File: src/rtl/audio_pkg.sv
// audio_pkg: shared types and constants for the codec capture/playback paths.
//   cap_state_t : capture controller states
//   MODE_*      : stereo-to-mono selection codes
//   SAMPLE_W    : codec sample width
package audio_pkg;

  localparam int SAMPLE_W = 24;

  localparam logic [1:0] MODE_MIX   = 2'b00;
  localparam logic [1:0] MODE_LEFT  = 2'b01;
  localparam logic [1:0] MODE_RIGHT = 2'b10;

  typedef enum logic [1:0] {
    IDLE,
    CAPTURE,
    DONE
  } cap_state_t;

endpackage

File: src/rtl/sample_mono.sv
// sample_mono: combinational stereo-to-mono conversion with saturating magnitude.
//   mode  : MODE_MIX (and 2'b11) = floor((L+R)/2), MODE_LEFT = L, MODE_RIGHT = R
//   left  : left sample, two's complement
//   right : right sample, two's complement
//   mono  : converted sample, two's complement
//   mag   : |mono|, with |-2^(DATA_W-1)| saturated to 2^(DATA_W-1)-1
module sample_mono
  import audio_pkg::*;
#(
  parameter int DATA_W = SAMPLE_W
) (
  input  logic [1:0]        mode,
  input  logic [DATA_W-1:0] left,
  input  logic [DATA_W-1:0] right,
  output logic [DATA_W-1:0] mono,
  output logic [DATA_W-2:0] mag
);

  logic [DATA_W-1:0] half_l;
  logic [DATA_W-1:0] half_r;
  logic [DATA_W-1:0] mix;

  always_comb begin
    // floor((L+R)/2) formed as (L>>>1)+(R>>>1)+(L[0]&R[0]); identical to the
    // DATA_W+1-bit add-then-shift, but stays in DATA_W bits without overflow.
    half_l = {left[DATA_W-1], left[DATA_W-1:1]};
    half_r = {right[DATA_W-1], right[DATA_W-1:1]};
    mix    = half_l + half_r + {{(DATA_W-1){1'b0}}, left[0] & right[0]};

    case (mode)
      MODE_LEFT:  mono = left;
      MODE_RIGHT: mono = right;
      default:    mono = mix;
    endcase

    if (!mono[DATA_W-1])
      mag = mono[DATA_W-2:0];
    else if (mono[DATA_W-2:0] == '0)
      mag = '1;
    else
      mag = ~mono[DATA_W-2:0] + {{(DATA_W-2){1'b0}}, 1'b1};
  end

endmodule

File: src/rtl/audio_capture.sv
// audio_capture: drains the codec read FIFO into a sample RAM as mono samples.
//   clk, reset            : system clock, async active-low reset
//   start, abort          : single-cycle control pulses (abort wins)
//   mode                  : stereo-to-mono selection
//   read_ready, readdata_*: show-ahead codec FIFO interface; read pops one pair
//   mem_wr_en/addr/wdata  : sample RAM write port, one cycle after each read
//   busy, done            : registered state decodes
//   sample_count, peak    : samples written and max |sample| of current/last capture
module audio_capture
  import audio_pkg::*;
#(
  parameter int DATA_W = SAMPLE_W,
  parameter int ADDR_W = 13
) (
  input  logic              clk,
  input  logic              reset,
  input  logic              start,
  input  logic              abort,
  input  logic [1:0]        mode,
  input  logic              read_ready,
  input  logic [DATA_W-1:0] readdata_left,
  input  logic [DATA_W-1:0] readdata_right,
  output logic              read,
  output logic              mem_wr_en,
  output logic [ADDR_W-1:0] mem_addr,
  output logic [DATA_W-1:0] mem_wdata,
  output logic              busy,
  output logic              done,
  output logic [ADDR_W:0]   sample_count,
  output logic [DATA_W-2:0] peak
);

  localparam logic [ADDR_W:0] CNT_ONE = {{ADDR_W{1'b0}}, 1'b1};

  cap_state_t        state, state_nx;
  logic [DATA_W-1:0] mono;
  logic [DATA_W-2:0] mag;
  logic              last_slot;
  logic              start_cap;

  sample_mono #(.DATA_W(DATA_W)) u_mono (
    .mode  (mode),
    .left  (readdata_left),
    .right (readdata_right),
    .mono  (mono),
    .mag   (mag)
  );

  always_comb begin
    read      = (state == CAPTURE) && read_ready && !abort && !sample_count[ADDR_W];
    last_slot = (sample_count[ADDR_W-1:0] == '1);
    state_nx  = state;
    case (state)
      IDLE:    if (start && !abort) state_nx = CAPTURE;
      CAPTURE: if (abort) state_nx = IDLE;
               else if (read && last_slot) state_nx = DONE;
      DONE:    if (abort) state_nx = IDLE;
               else if (start) state_nx = CAPTURE;
      default: state_nx = IDLE;
    endcase
    start_cap = (state != CAPTURE) && (state_nx == CAPTURE);
  end

  always_ff @(posedge clk or negedge reset) begin
    if (!reset) begin
      state        <= IDLE;
      busy         <= 1'b0;
      done         <= 1'b0;
      mem_wr_en    <= 1'b0;
      mem_addr     <= '0;
      mem_wdata    <= '0;
      sample_count <= '0;
      peak         <= '0;
    end else begin
      state     <= state_nx;
      busy      <= (state_nx == CAPTURE);
      done      <= (state_nx == DONE);
      mem_wr_en <= read;
      // start_cap and read are mutually exclusive (read needs CAPTURE already)
      if (start_cap) begin
        sample_count <= '0;
        peak         <= '0;
      end else if (read) begin
        mem_addr     <= sample_count[ADDR_W-1:0];
        mem_wdata    <= mono;
        sample_count <= sample_count + CNT_ONE;
        if (mag > peak) peak <= mag;
      end
    end
  end

endmodule

File: config.mk
export PLATFORM = asap7
export DESIGN_NAME = audio_capture
export DESIGN_NICKNAME = d
export VERILOG_FILES = /design/src/rtl/audio_pkg.sv /design/src/rtl/sample_mono.sv /design/src/rtl/audio_capture.sv
export SDC_FILE = /design/constraint.sdc
export NUM_CORES = 1
export LEC_CHECK = 0
export ABC_AREA = 1
export BUFFER_PORTS_ARGS = -buffer_cell BUFx2_ASAP7_75t_R
export CAP_MARGIN = 20
export CORE_UTILIZATION = 55
export CORNER = BC
export DETAILED_ROUTE_END_ITERATION = 7
export GPL_TIMING_DRIVEN = 0
export PLACE_DENSITY = 0.76
export REMOVE_ABC_BUFFERS = 1
export SYNTH_ARGS = -nofsm -noshare
export SYNTH_HDL_FRONTEND = slang
export SYNTH_SLANG_ARGS = --single-unit
File: constraint.sdc
# times in ps, capacitances in fF
create_clock -name clk -period 620 [get_ports clk]
set_clock_uncertainty 10 [all_clocks]
set_input_delay 31 -clock clk [delete_from_list [all_inputs] [get_ports clk]]
set_output_delay 31 -clock clk [all_outputs]
set_load 3 [all_outputs]
### Word level (Yosys, flattened, before mapping)

Cells that the tools add are included.

| storage, ports and cells | value |
|---|---|
| register bits | 79 |
| output and inout port bits | 78 |

| operators by class | value |
|---|---|
| add/sub/neg operators | 4 |
| magnitude comparators | 1 |
| equality and inequality tests | 8 |
| mux-type cells | 14 |
| bitwise logic cells | 3 |
| reductions and logical operators | 14 |

Operator list:

| kind | number |
|---|---|
| $mux 23 | 5 |
| $pmux 24 s2 | 1 |
| $mux 14 | 2 |
| $add 23x23->24 | 1 |
| $add 24x1->24 | 1 |
| $add 23x1->23 const B | 1 |
| $gt 23x23->1 | 1 |
| $logic_not 23->1 | 1 |
| $not 23->23 | 1 |
| $add 14x1->14 const B | 1 |
| $eq 13x13->1 const B | 1 |
| $mux 2 | 5 |
| $eq 2x1->1 const B | 3 |
| $eq 2x2->1 const B | 3 |
| $logic_and 1x1->1 | 6 |
| $pmux 2 s3 | 1 |
| $reduce_and 2->1 | 2 |
| $reduce_bool 2->1 | 2 |
| $logic_not 1->1 | 2 |
| $logic_not 2->1 | 1 |
| $ne 2x1->1 const B | 1 |
| $and 1x1->1 | 1 |
| $not 1->1 | 1 |

### Longest topological paths before layout

Gate-level depths: netlist of run 1.

| logic depth | value |
|---|---|
| depth in word-level cells | 12 |
| depth in mapped cells | 31 |
| mapped depth without buffers | 30 |

### By module

Synthesis of run 1 repeated with hierarchy kept, for this count alone.

| second synthesis, totals | value |
|---|---|
| cell total of the unflattened synthesis | 1060 |
| area, all modules | 125.169 µm² |

Modules (own cells, without submodules):

| module | instances | cells an instance | area each (µm²) |
|---|---|---|---|
| audio_capture | 1 | 525 | 69.707 |
| sample_mono | 1 | 535 | 55.462 |

### Worst setup path after synthesis of run 1

Ideal clock, no wire load.

| path | value |
|---|---|
| kind | in2reg |
| from | input readdata_left[0] |
| to | register peak[8] |
| library setup time | 15.5 ps |
| arrival | 507.9 ps |
| slack | 86.7 ps |
| cell stages on the path | 28 |
| cells stage by stage | AND2x2 -> FAx1 -> INVx2 -> FAx1 -> INVx1 -> NAND2x1 -> AOI21x1 -> NAND3x1 -> NAND2x1 -> XOR2x2 -> OAI21x1 -> NOR2x2 -> NAND2x2 -> INVx2 -> NAND2x1 -> NOR2x1 -> NAND3x2 -> NAND2x1 -> XOR2x2 -> NOR2x1 -> NAND2x1 -> NOR2x1 -> NAND2x1 -> OAI21x1 -> AOI21x1 -> BUFx12f -> NAND2x2 -> OAI21x1 |

| on the way | value |
|---|---|
| word-level cells in the longest chain between the ends | 10 |
| elaborated cells between the ends (all ways) | 14 |

Ends and longest elaborated chain:

| element | line | RTL |
|---|---|---|
| from (decl) | audio_capture.sv:21 | `input logic [DATA_W-1:0] readdata_left,` |
| $and 1x1->1 | sample_mono.sv:28 | `mix = half_l + half_r + {{(DATA_W-1){1'b0}}, left[0] & right[0]};` |
| $add 24x1->24 | sample_mono.sv:28 |  |
| $pmux 24 s2 (*) | sample_mono.sv:30 | `case (mode)` |
| $not 23->23 | sample_mono.sv:41 | `mag = ~mono[DATA_W-2:0] + {{(DATA_W-2){1'b0}}, 1'b1};` |
| $add 23x1->23 | sample_mono.sv:41 |  |
| $mux 23 | sample_mono.sv:38 | `else if (mono[DATA_W-2:0] == '0)` |
| $mux 23 (*) | sample_mono.sv:36 | `if (!mono[DATA_W-1])` |
| $gt 23x23->1 or $mux 23 (tied branches) | audio_capture.sv:87 | `if (mag > peak) peak <= mag;` |
| $reduce_bool 2->1 (no line) or $mux 23 (tied branches) | -- |  |
| $reduce_and 2->1 (no line) or $mux 23 (tied branches) | -- |  |
| to (signal assigned) | audio_capture.sv:87 |  |
| to (decl) | audio_capture.sv:30 | `output logic [DATA_W-2:0] peak` |

Mark *: on every way between the ends. The rest lies on a longest branch, timed or not. The select of a mux whose other input is x is not followed.
A chain may end at the register's enable or synchronous reset.

### Worst setup path in the final report of run 1

| path | value |
|---|---|
| from | input readdata_left[0] |
| to | register peak[2] |

The elaborated chain is that of the path after synthesis.

==> impl_metrics.env, run 1 <==
export IMPL_outcome="complete, but fails checks"
export IMPL_failing_checks="negative hold slack"
export IMPL_slowest_stage_cell_on_the_critical_path="AOI21x1_ASAP7_75t_R"
export IMPL_arrival_ps=610
export IMPL_powerDensity_mw_per_mm2=6635
export IMPL_drv_slew=0
export IMPL_tritoncts_num_buffers=9
export IMPL_worstPathMaxFanout=15
export IMPL_path_depth=30
export IMPL_htree_levels=3
export IMPL_rsz0062_at_grt="false"
export IMPL_die_area_um2=298.1
export IMPL_report_final_hold_viol_count=2
export IMPL_synth_yosys_seq_area_share_pct=22.77
export IMPL_area_growth_synth_to_final_pct=13.86
export IMPL_crit_path_end_kind="flip-flop"
export IMPL_track_usage_pct=10.08
export IMPL_ys_types=39
export IMPL_postRouteAntennaNets=0
export IMPL_initial_core_util_pct=55.68
export IMPL_fp_row_count=56
export IMPL_ys_seq_elements=77
export IMPL_finalSetupViolations=0
export IMPL_synthesis_area_um2=128.2
export IMPL_path_buf_inv=9
export IMPL_timing_critical_path_slowest_cell_delay_ps=39
export IMPL_tritoncts_num_sinks=77
export IMPL_avgRoutedWirePerCell_um=1.716
export IMPL_clock_tree_from_tritoncts="done"
export IMPL_cts_root_buffer="BUFx4_ASAP7_75t_R"
export IMPL_vias_per_cell=6.411
export IMPL_max_cap_check_violation_count=0
export IMPL_drtPass1Iterations=6
export IMPL_fin_crit_sh_pct=94.92
export IMPL_post_synth_top_area_cell="DFFASRHQNx1_ASAP7_75t_R"
export IMPL_route_detailed_drc=0
export IMPL_final_nets=1342
export IMPL_path_clk_slew_ps=22
export IMPL_ioPinCount=133
export IMPL_final_cell_mix="184 x INVx1_ASAP7_75t_R, 160 x NOR2x1_ASAP7_75t_R, 137 x BUFx2_ASAP7_75t_R, 121 x NAND2x1_ASAP7_75t_R, 111 x OAI21x1_ASAP7_75t_R"
export IMPL_numPortBuffers=132
export IMPL_horizontal_extent_of_the_die_um=17.27
export IMPL_yosys_warnings=1
export IMPL_finalWorstPathRequiredPeriod_ps=588.5
export IMPL_relSlewSlack_pct=42.33
export IMPL_cts_root_to_sink_buffers=2
export IMPL_synth_top_area_share_pct=22.77
export IMPL_crit_family="buffers and inverters"
export IMPL_holdWs_ps=-0.2790
export IMPL_insertion_delay_ps=49
export IMPL_power_leakage_nw=80.57
export IMPL_grt_max_degree=41
export IMPL_detail_route_iter0_violations=126
export IMPL_leading_cell_type_in_the_layout_fill_and_taps_excluded="INVx1_ASAP7_75t_R"
export IMPL_hpwlAfterDp_um=2058
export IMPL_layout_core_utilization_pct=63.40
export IMPL_worst_r2r_cell_count=14
export IMPL_hold_path_class="input port to asynchronous set/reset pin"
export IMPL_actual_transition_at_the_worst_max_transition_pin_ps=184.5
export IMPL_antennaDiodeCount=0
export IMPL_worst_case_vdd_ir_drop_mv=2.963
export IMPL_global_route_wire_length_before_repair_um=4034
export IMPL_worstSetupStartpointType="input port"
export IMPL_criticalPathCategory="input port to flip-flop"
export IMPL_num_vias=8988
export IMPL_cts_post_setup_buffers_inserted=0
export IMPL_syn_mean_instance_area_um2=0.1187
export IMPL_cp_data_required_time_ps=642
export IMPL_die_height_um=17.27
export IMPL_core_area_um2=230.2
export IMPL_yosys_top_cells_area="DFFASRHQNx1_ASAP7_75t_R 23%, NOR2x1_ASAP7_75t_R 11%, OAI21x1_ASAP7_75t_R 10%, NAND2x1_ASAP7_75t_R 8.3%, AOI21x1_ASAP7_75t_R 7.9%"
export IMPL_maxClockFrequency_ghz=1.699
export IMPL_globalplace_congestion=0.5456
export IMPL_design_power_total_uw=968.5
export IMPL_synth_cells=1080
export IMPL_globalRouteOverflowTotal=0
export IMPL_vias_in_the_first_global_route=8788
export IMPL_postRouteWirelength_um=2406
export IMPL_share_of_layout_cells_above_drive_strength_1_pct=27.60
sequential cells by signal, summed over array words and instances (netlist names):
signal	count
mem_wr_en	1
sample_count	14
peak	23
busy	1
mem_addr	13
done	1
mem_wdata	24
path summary, 6_finish.rpt:
kind	start	end	slack (ps)
min reg2reg	peak[17]	peak[17]	29
min	reset	mem_wdata[21]	-0.3
max reg2reg	busy	done	198
max	readdata_left[0]	peak[2]	32
max in group asynchronous	reset	mem_addr[2]	526
min in group clk	readdata_left[2]	mem_wdata[2]	8
logic make-up (layout without fill, tap and decap cells):
group | count (synthesis) | count (layout) | synth area share (%)
xor gates and xnor gates | 71 | 71 | 8.882
adders and majority gates | 5 | 5 | 0.6255
AOI/OAI and AO/OA | 285 | 285 | 25.08
other | 1 | 77 | 0.03412
buffers and inverters | 220 | 354 | 8.711
and+or+nand+nor | 421 | 421 | 33.90
DFF | 77 | 77 | 22.77
area by class of cell:
class	count	area (µm²)
clock inverter	6	1.035
clock buffer	10	1.152
inverter	195	8.733
sequential	77	29.19
fill	1343	84.27
multi-input combinational	782	87.82
timing repair buffer	143	11.42
tap	112	3.266
tie	77	3.368
stage by stage:
stage	hold slack, ps	instance area (µm²)	setup TNS [ps]	worst slack, ps	instances
global route	2.864	146.0	0	12.56	1402
CTS	3.597	146.0	0	18.37	1402
floorplan	4.097	129.1	-608.8	-32.73	1131
detailed placement	28.13	143.4	-501.1	-31.64	1381
finish	-0.2790	146.0	0	31.52	1402
global placement	27.95	142.0	-2426	-113.0	1375
where the power goes:
| group | internal (mW) | switching [mW] |
|---|---|---|
| sequential | 0.190 | 0.0383 |
| combinational | 0.239 | 0.368 |
| clock | 0.0537 | 0.0783 |
| total | 0.483 | 0.485 |
Yosys cell counts (all sizes together):
master     count
OA22           1
OAI21        111
OAI22          3
BUF           25
NAND3         23
AOI211         1
NOR3           9
NAND2        164
FA             2
AOI21         87
OR3            1
INV          195
TIEHI          1
DFFASRHQN     77
AND3          12
XNOR2         16
AOI22          1
OR2            1
NOR2         179
AO21          49
OA211          1
OA21          11
AND4           1
AND2          30
MAJ            3
AO22          20
XOR2          55
OR4            1
metal layers:
metal  routed length, µm  vias up  GRT usage [%]
M7                     0        -              0
M6                     0        0              0
M5                    69        0          2.318
M4                   144       84          1.498
M3                  1262      349          21.59
M2                   929     4845          23.43
M1                     -     3710              -
timing repair:
item / in CTS / in global routing
setup endpoints to repair: 0 / 8
resized for setup: 0 / 1
endpoints found under the hold margin: 22 / 0
hold buffers: 5 / 0
(Power assumes the default switching activity.)
==> run 2, diff against run 1 <==
clock period = 764 ps   (was 620 ps; I/O delays follow)
==> run 2 against run 1 <==
The flow now finishes without violations. Global-route usage about the same. Register-to-register slack better by 160 ps. Sequential share of layout area about the same. Wire length about the same. Critical path depth down 1. First-iteration DRC count down 2.4%. Final cell count down 0.14%. Combinational power down 19%. Setup slack better by 120 ps. Non-clock buffer count down 2. Worst hold slack better by 7.4 ps.
==> impl_metrics.env, run 2 (same netlist as run 1, synthesis figures left out) <==
export IMPL_globalplace_congestion=0.5456
export IMPL_clock_tree_from_tritoncts="done"
export IMPL_cts_root_buffer="BUFx4_ASAP7_75t_R"
export IMPL_antennaDiodeCount=0
export IMPL_vias_per_cell=6.471
export IMPL_arrival_ps=636
export IMPL_worstPathMaxFanout=20
export IMPL_share_of_layout_cells_above_drive_strength_1_pct=27.41
export IMPL_final_nets=1340
export IMPL_grt_max_degree=41
export IMPL_cts_root_to_sink_buffers=2
export IMPL_route_detailed_drc=0
export IMPL_criticalPathCategory="input port to flip-flop"
export IMPL_path_common_cell="NAND2x1_ASAP7_75t_R"
export IMPL_postRouteAntennaNets=0
export IMPL_fin_crit_sh_pct=80.33
export IMPL_design_power_total_uw=786.4
export IMPL_drv_slew=0
export IMPL_hold_path_class="input port to asynchronous set/reset pin"
export IMPL_r2r_end="done"
export IMPL_ioPinCount=133
export IMPL_final_cell_mix="185 x INVx1_ASAP7_75t_R, 160 x NOR2x1_ASAP7_75t_R, 135 x BUFx2_ASAP7_75t_R, 121 x NAND2x1_ASAP7_75t_R, 111 x OAI21x1_ASAP7_75t_R"
export IMPL_die_height_um=17.27
export IMPL_n_fill_cell=1338
export IMPL_insertion_delay_ps=49
export IMPL_global_route_wire_length_before_repair_um=4025
export IMPL_globalRouteOverflowTotal=0
export IMPL_die_area_um2=298.1
export IMPL_slowest_stage_cell_on_the_critical_path="INVx1_ASAP7_75t_R"
export IMPL_placed_cell_area_um2=143.4
export IMPL_rsz0062_at_grt="false"
export IMPL_largest_register_ff_count=24
export IMPL_actual_transition_at_the_worst_max_transition_pin_ps=194.3
export IMPL_worst_case_vdd_ir_drop_mv=2.407
export IMPL_numPortBuffers=132
export IMPL_vias_in_the_first_global_route=8771
export IMPL_layout_top_registers="mem_wdata (24), peak (23), sample_count (14)"
export IMPL_maxClockFrequency_ghz=1.629
export IMPL_horizontal_extent_of_the_die_um=17.27
export IMPL_postRouteWirelength_um=2407
export IMPL_cp_data_required_time_ps=786
export IMPL_ff2ff_setup_slack_ps=357
export IMPL_drtPass1Iterations=3
export IMPL_timing_critical_path_slowest_cell_delay_ps=97
export IMPL_outcome="complete, no violations"
export IMPL_hpwlAfterDp_um=2058
export IMPL_worstSetupStartpointType="input port"
export IMPL_num_vias=9059
export IMPL_report_final_hold_viol_count=0
export IMPL_power_leakage_nw=80.44
export IMPL_cts_resized=0
export IMPL_max_cap_check_violation_count=0
export IMPL_track_usage_pct=10.06
export IMPL_area_growth_synth_to_final_pct=13.74
export IMPL_detail_route_iter0_violations=123
export IMPL_regMostFlops="mem_wdata"
export IMPL_finalSetupViolations=0
export IMPL_setup_total_negative_slack_ps=0
export IMPL_dpl_cell_count=1381
export IMPL_powerDensity_mw_per_mm2=5393
export IMPL_avgRoutedWirePerCell_um=1.719
export IMPL_leading_cell_type_in_the_layout_fill_and_taps_excluded="INVx1_ASAP7_75t_R"
export IMPL_initial_core_util_pct=55.68
export IMPL_final_instance_count_excl_fill=1400
export IMPL_tritoncts_num_sinks=77
export IMPL_finalWorstPathRequiredPeriod_ps=613.7
export IMPL_tritoncts_num_buffers=9
export IMPL_core_area_um2=230.2
export IMPL_crit_path_end_kind="flip-flop"
export IMPL_htree_levels=3
export IMPL_finalInstanceArea_um2=145.8
export IMPL_relSlewSlack_pct=39.29
export IMPL_worst_r2r_cell_count=13
export IMPL_path_clk_slew_ps=21
export IMPL_worstReg2RegStart="busy"
export IMPL_fp_row_count=56
==> run 2: cell types whose count changed in the layout (fill, tap and decap cells not counted) <==
cell | previous run | this run
INVx2_ASAP7_75t_R | 9 | 8
BUFx2_ASAP7_75t_R | 137 | 135
INVx1_ASAP7_75t_R | 184 | 185
==> run 2: report_power, final <==
group / switching [mW] / internal [mW]
Sequential: 0.0310 / 0.154
Clock: 0.0636 / 0.0436
Combinational: 0.299 / 0.195
==> run 2: metal layers <==
metal | wire length (µm) | GRT usage (%) | up-vias
M2 | 934 | 23.41 | 4911
M7 | 0 | 0 | -
M6 | 0 | 0 | 0
M4 | 142 | 1.498 | 84
M5 | 70 | 2.318 | 0
M3 | 1259 | 21.51 | 358
M1 | - | - | 3706
==> run 2: layout make-up <==
class / count / area [µm²] / share of cell area [%]
inverters: 195 / 8.719 / 5.979
well taps: 112 / 3.266 / 2.240
tie cells: 77 / 3.368 / 2.310
multi-input cells: 782 / 87.82 / 60.22
repair buffers: 141 / 11.27 / 7.729
clock inverters: 6 / 1.035 / 0.7099
clock buffers: 10 / 1.152 / 0.7899
flip-flops and latches: 77 / 29.19 / 20.02
==> run 2: metrics by stage <==
step	hold WS, ps	setup slack, ps	utilization [%]
floorplan	11.30	104.1	-
detailed placement	28.13	105.2	62.28
global placement	27.95	23.75	61.66
CTS	4.539	155.2	63.33
global route	5.007	126.5	63.33
finish	7.127	150.3	63.33
==> run 2: worst max-delay path by stage <==
stage                     startpoint  endpoint  slack (ps)  cells past startpoint
floorplan           readdata_left[0]   peak[0]         104                     26
global placement    readdata_left[0]   peak[2]          24                     27
detailed placement           mode[0]   peak[2]         105                     29
CTS                          mode[0]   peak[2]         155                     29
global route                 mode[0]   peak[2]         127                     29
finish                       mode[0]   peak[2]         150                     29
==> run 2: timing repair <==
item | CTS | global route
endpoints found under the setup margin | 0 | 0
setup buffers | 0 | 0
hold buffers | 3 | 0
endpoints found under the hold margin | 4 | 0
==> run 2: worst max-delay path, delay by kind of cell <==
kind / cells / cell delay, ps
buffers and inverters: 5 / 176
AO/OA/AOI/OAI: 4 / 78
AND/OR/NAND/NOR: 19 / 295
XOR/XNOR: 1 / 30
==> run 3, diff against run 2 <==
CORE_UTILIZATION = 54   (was 55)
PLACE_DENSITY = 0.78   (was 0.76)
clock period = 535 ps   (was 764 ps; I/O delays follow)
==> run 3 against run 2 <==
Non-clock buffer count rose by 26. Cell area grew 2.1%. Final cell count grew 1.9%. Critical path depth unchanged. Clock-buffer cell count unchanged. Critical endpoint is now peak[21]. Largest power group unchanged.
==> impl_metrics.env, run 3 (same netlist as run 1, synthesis figures left out) <==
export IMPL_n_fill_cell=1305
export IMPL_die_height_um=17.41
export IMPL_holdWs_ps=2.770
export IMPL_die_area_um2=303.0
export IMPL_outcome="complete, no violations"
export IMPL_grt_max_degree=41
export IMPL_worst_hold_path_num_cells=4
export IMPL_postRouteAntennaNets=0
export IMPL_insertion_delay_ps=49
export IMPL_arrival_ps=545
export IMPL_crit_family="simple AND/OR/NAND/NOR gates"
export IMPL_cell_internal_pwr_uw=570.8
export IMPL_worstPathMaxFanout=7
export IMPL_ff2ff_setup_slack_ps=143
export IMPL_min_delay_start="readdata_left[2]"
export IMPL_final_instance_count_excl_fill=1427
export IMPL_path_common_cell="NOR2x1_ASAP7_75t_R"
export IMPL_vias_in_the_first_global_route=8662
export IMPL_relSlewSlack_pct=52.74
export IMPL_final_nets=1367
export IMPL_avgRoutedWirePerCell_um=1.733
export IMPL_drtPass1Iterations=4
export IMPL_globalRouteOverflowTotal=0
export IMPL_criticalPathCategory="input port to flip-flop"
export IMPL_swShare_pct=49.93
export IMPL_max_cap_check_violation_count=0
export IMPL_largest_register_ff_count=24
export IMPL_worst_case_vdd_ir_drop_mv=2.859
export IMPL_slowest_stage_cell_on_the_critical_path="XOR2x2_ASAP7_75t_R"
export IMPL_worst_r2r_cell_count=15
export IMPL_route_detailed_drc=0
export IMPL_vias_per_cell=6.533
export IMPL_cts_root_buffer="BUFx4_ASAP7_75t_R"
export IMPL_cp_data_required_time_ps=559
export IMPL_finalInstanceArea_um2=148.8
export IMPL_share_of_layout_cells_above_drive_strength_1_pct=28.97
export IMPL_detail_route_iter0_violations=159
export IMPL_hpwlAfterDp_um=2071
export IMPL_power_combinational_fraction_pct=63.2
export IMPL_finalSetupViolations=0
export IMPL_r2r_end="done"
export IMPL_worstSetupStartpointType="input port"
export IMPL_fp_row_count=56
export IMPL_path_clk_slew_ps=21
export IMPL_core_area_um2=231.9
export IMPL_regMostFlops="mem_wdata"
export IMPL_antennaDiodeCount=0
export IMPL_cts_root_to_sink_buffers=2
export IMPL_actual_transition_at_the_worst_max_transition_pin_ps=151.2
export IMPL_powerDensity_mw_per_mm2=7661
export IMPL_clock_tree_from_tritoncts="done"
export IMPL_path_depth=29
export IMPL_placed_cell_area_um2=143.7
export IMPL_num_vias=9323
export IMPL_report_final_hold_viol_count=0
export IMPL_ioPinCount=133
export IMPL_final_cell_mix="184 x INVx1_ASAP7_75t_R, 160 x NOR2x1_ASAP7_75t_R, 138 x BUFx2_ASAP7_75t_R, 120 x NAND2x1_ASAP7_75t_R, 112 x OAI21x1_ASAP7_75t_R"
export IMPL_fin_crit_sh_pct=97.53
export IMPL_crit_path_end_kind="flip-flop"
export IMPL_htree_levels=3
export IMPL_path_buf_inv=6
export IMPL_multi_input_combinational_cell_area_um2=87.99
export IMPL_global_route_wire_length_before_repair_um=4040
export IMPL_regArea_um2=29.19
export IMPL_horizontal_extent_of_the_die_um=17.41
export IMPL_numPortBuffers=132
export IMPL_tritoncts_num_buffers=9
export IMPL_tritoncts_num_sinks=77
export IMPL_clock_power_share_pct=13.5
export IMPL_timing_critical_path_slowest_cell_delay_ps=31
export IMPL_drv_slew=0
export IMPL_layout_core_utilization_pct=64.18
export IMPL_leading_cell_type_in_the_layout_fill_and_taps_excluded="INVx1_ASAP7_75t_R"
export IMPL_power_share_sequential_pct=23.3
export IMPL_hold_path_class="input port to flip-flop"
export IMPL_worstHoldEndpoint="mem_wdata[2]"
export IMPL_rsz0062_at_grt="false"
export IMPL_maxClockFrequency_ghz=1.916
export IMPL_area_growth_synth_to_final_pct=16.08
export IMPL_layout_top_registers="mem_wdata (24), peak (23), sample_count (14)"
export IMPL_track_usage_pct=10.06
export IMPL_worstReg2RegStart="busy"
export IMPL_postRouteWirelength_um=2473
export IMPL_globalplace_congestion=0.5586
export IMPL_power_leakage_nw=83.35
export IMPL_dpl_cell_count=1382
export IMPL_finalWorstPathRequiredPeriod_ps=521.8
export IMPL_initial_core_util_pct=55.29
export IMPL_power_switching_uw=569.2
==> run 3: repair_timing <==
item,4_1_cts,5_1_grt
hold endpoints to repair,39,4
setup endpoints to repair,23,23
resized for setup,1,3
hold buffers,5,1
setup buffers,6,16
gates cloned,1,0
pin swaps,2,10
==> run 3: power groups by stage <==
stage          clock network (mW)  logic, mW  registers [mW]
2_1_floorplan                   0      0.587           0.265
3_3_place_gp                    0      0.700           0.270
3_5_place_dp                    0      0.708           0.271
4_1_cts                     0.156      0.714           0.266
5_1_grt                     0.162      0.753           0.268
6_report                    0.154      0.720           0.265
==> run 3: routing by layer <==
metal	global-route usage (%)	up-vias	routed length, µm
M4	1.706	88	199
M7	0	-	0
M6	0	0	0
M3	21.95	432	1299
M2	22.83	5041	906
M1	-	3762	-
M5	2.099	0	67
==> run 3: final cells by class <==
cell class / instances / area share (%)
timing repair buffer: 167 / 9.425
clock buffer: 10 / 0.7740
tap: 112 / 2.195
inverter: 195 / 5.888
tie: 77 / 2.263
sequential: 77 / 19.61
multi-input combinational: 783 / 59.13
clock inverter: 6 / 0.7152
==> run 3: worst max path at each step <==
| stage | to | slack [ps] | start |
|---|---|---|---|
| 2_1_floorplan | peak[0] | -113 | readdata_left[0] |
| 6_report | peak[21] | 13 | readdata_left[0] |
| 3_3_place_gp | peak[0] | -189 | readdata_left[0] |
| 4_1_cts | peak[21] | 3 | readdata_left[0] |
| 3_5_place_dp | peak[21] | -112 | mode[0] |
| 5_1_grt | peak[21] | 0.2 | readdata_left[0] |
==> run 3: per-stage QoR <==
stage	total power [mW]	TNS [ps]	worst slack (ps)
after floorplan	0.8522	-2466	-113.5
after global placement	0.9703	-4204	-189.0
after detailed placement	0.9787	-2363	-112.3
after CTS	1.135	0	3.304
after global routing	1.184	0	0.2070
final	1.140	0	13.21
==> run 3: worst reg2reg max path: stages (launching register included) <==
cell and delay (ps):
DFFASRHQNx1_ASAP7_75t_R 46, INVx1_ASAP7_75t_R 14, AND3x1_ASAP7_75t_R 22, AND3x2_ASAP7_75t_R 37, BUFx16f_ASAP7_75t_R 25, AND3x1_ASAP7_75t_R 41, NAND2x1_ASAP7_75t_R 13, NOR2x1_ASAP7_75t_R 14
AND3x1_ASAP7_75t_R 28, AND3x1_ASAP7_75t_R 29, AND3x1_ASAP7_75t_R 29, AND3x1_ASAP7_75t_R 24, AND2x2_ASAP7_75t_R 17, INVx1_ASAP7_75t_R 11, NAND2x1_ASAP7_75t_R 10, BUFx2_ASAP7_75t_R 14
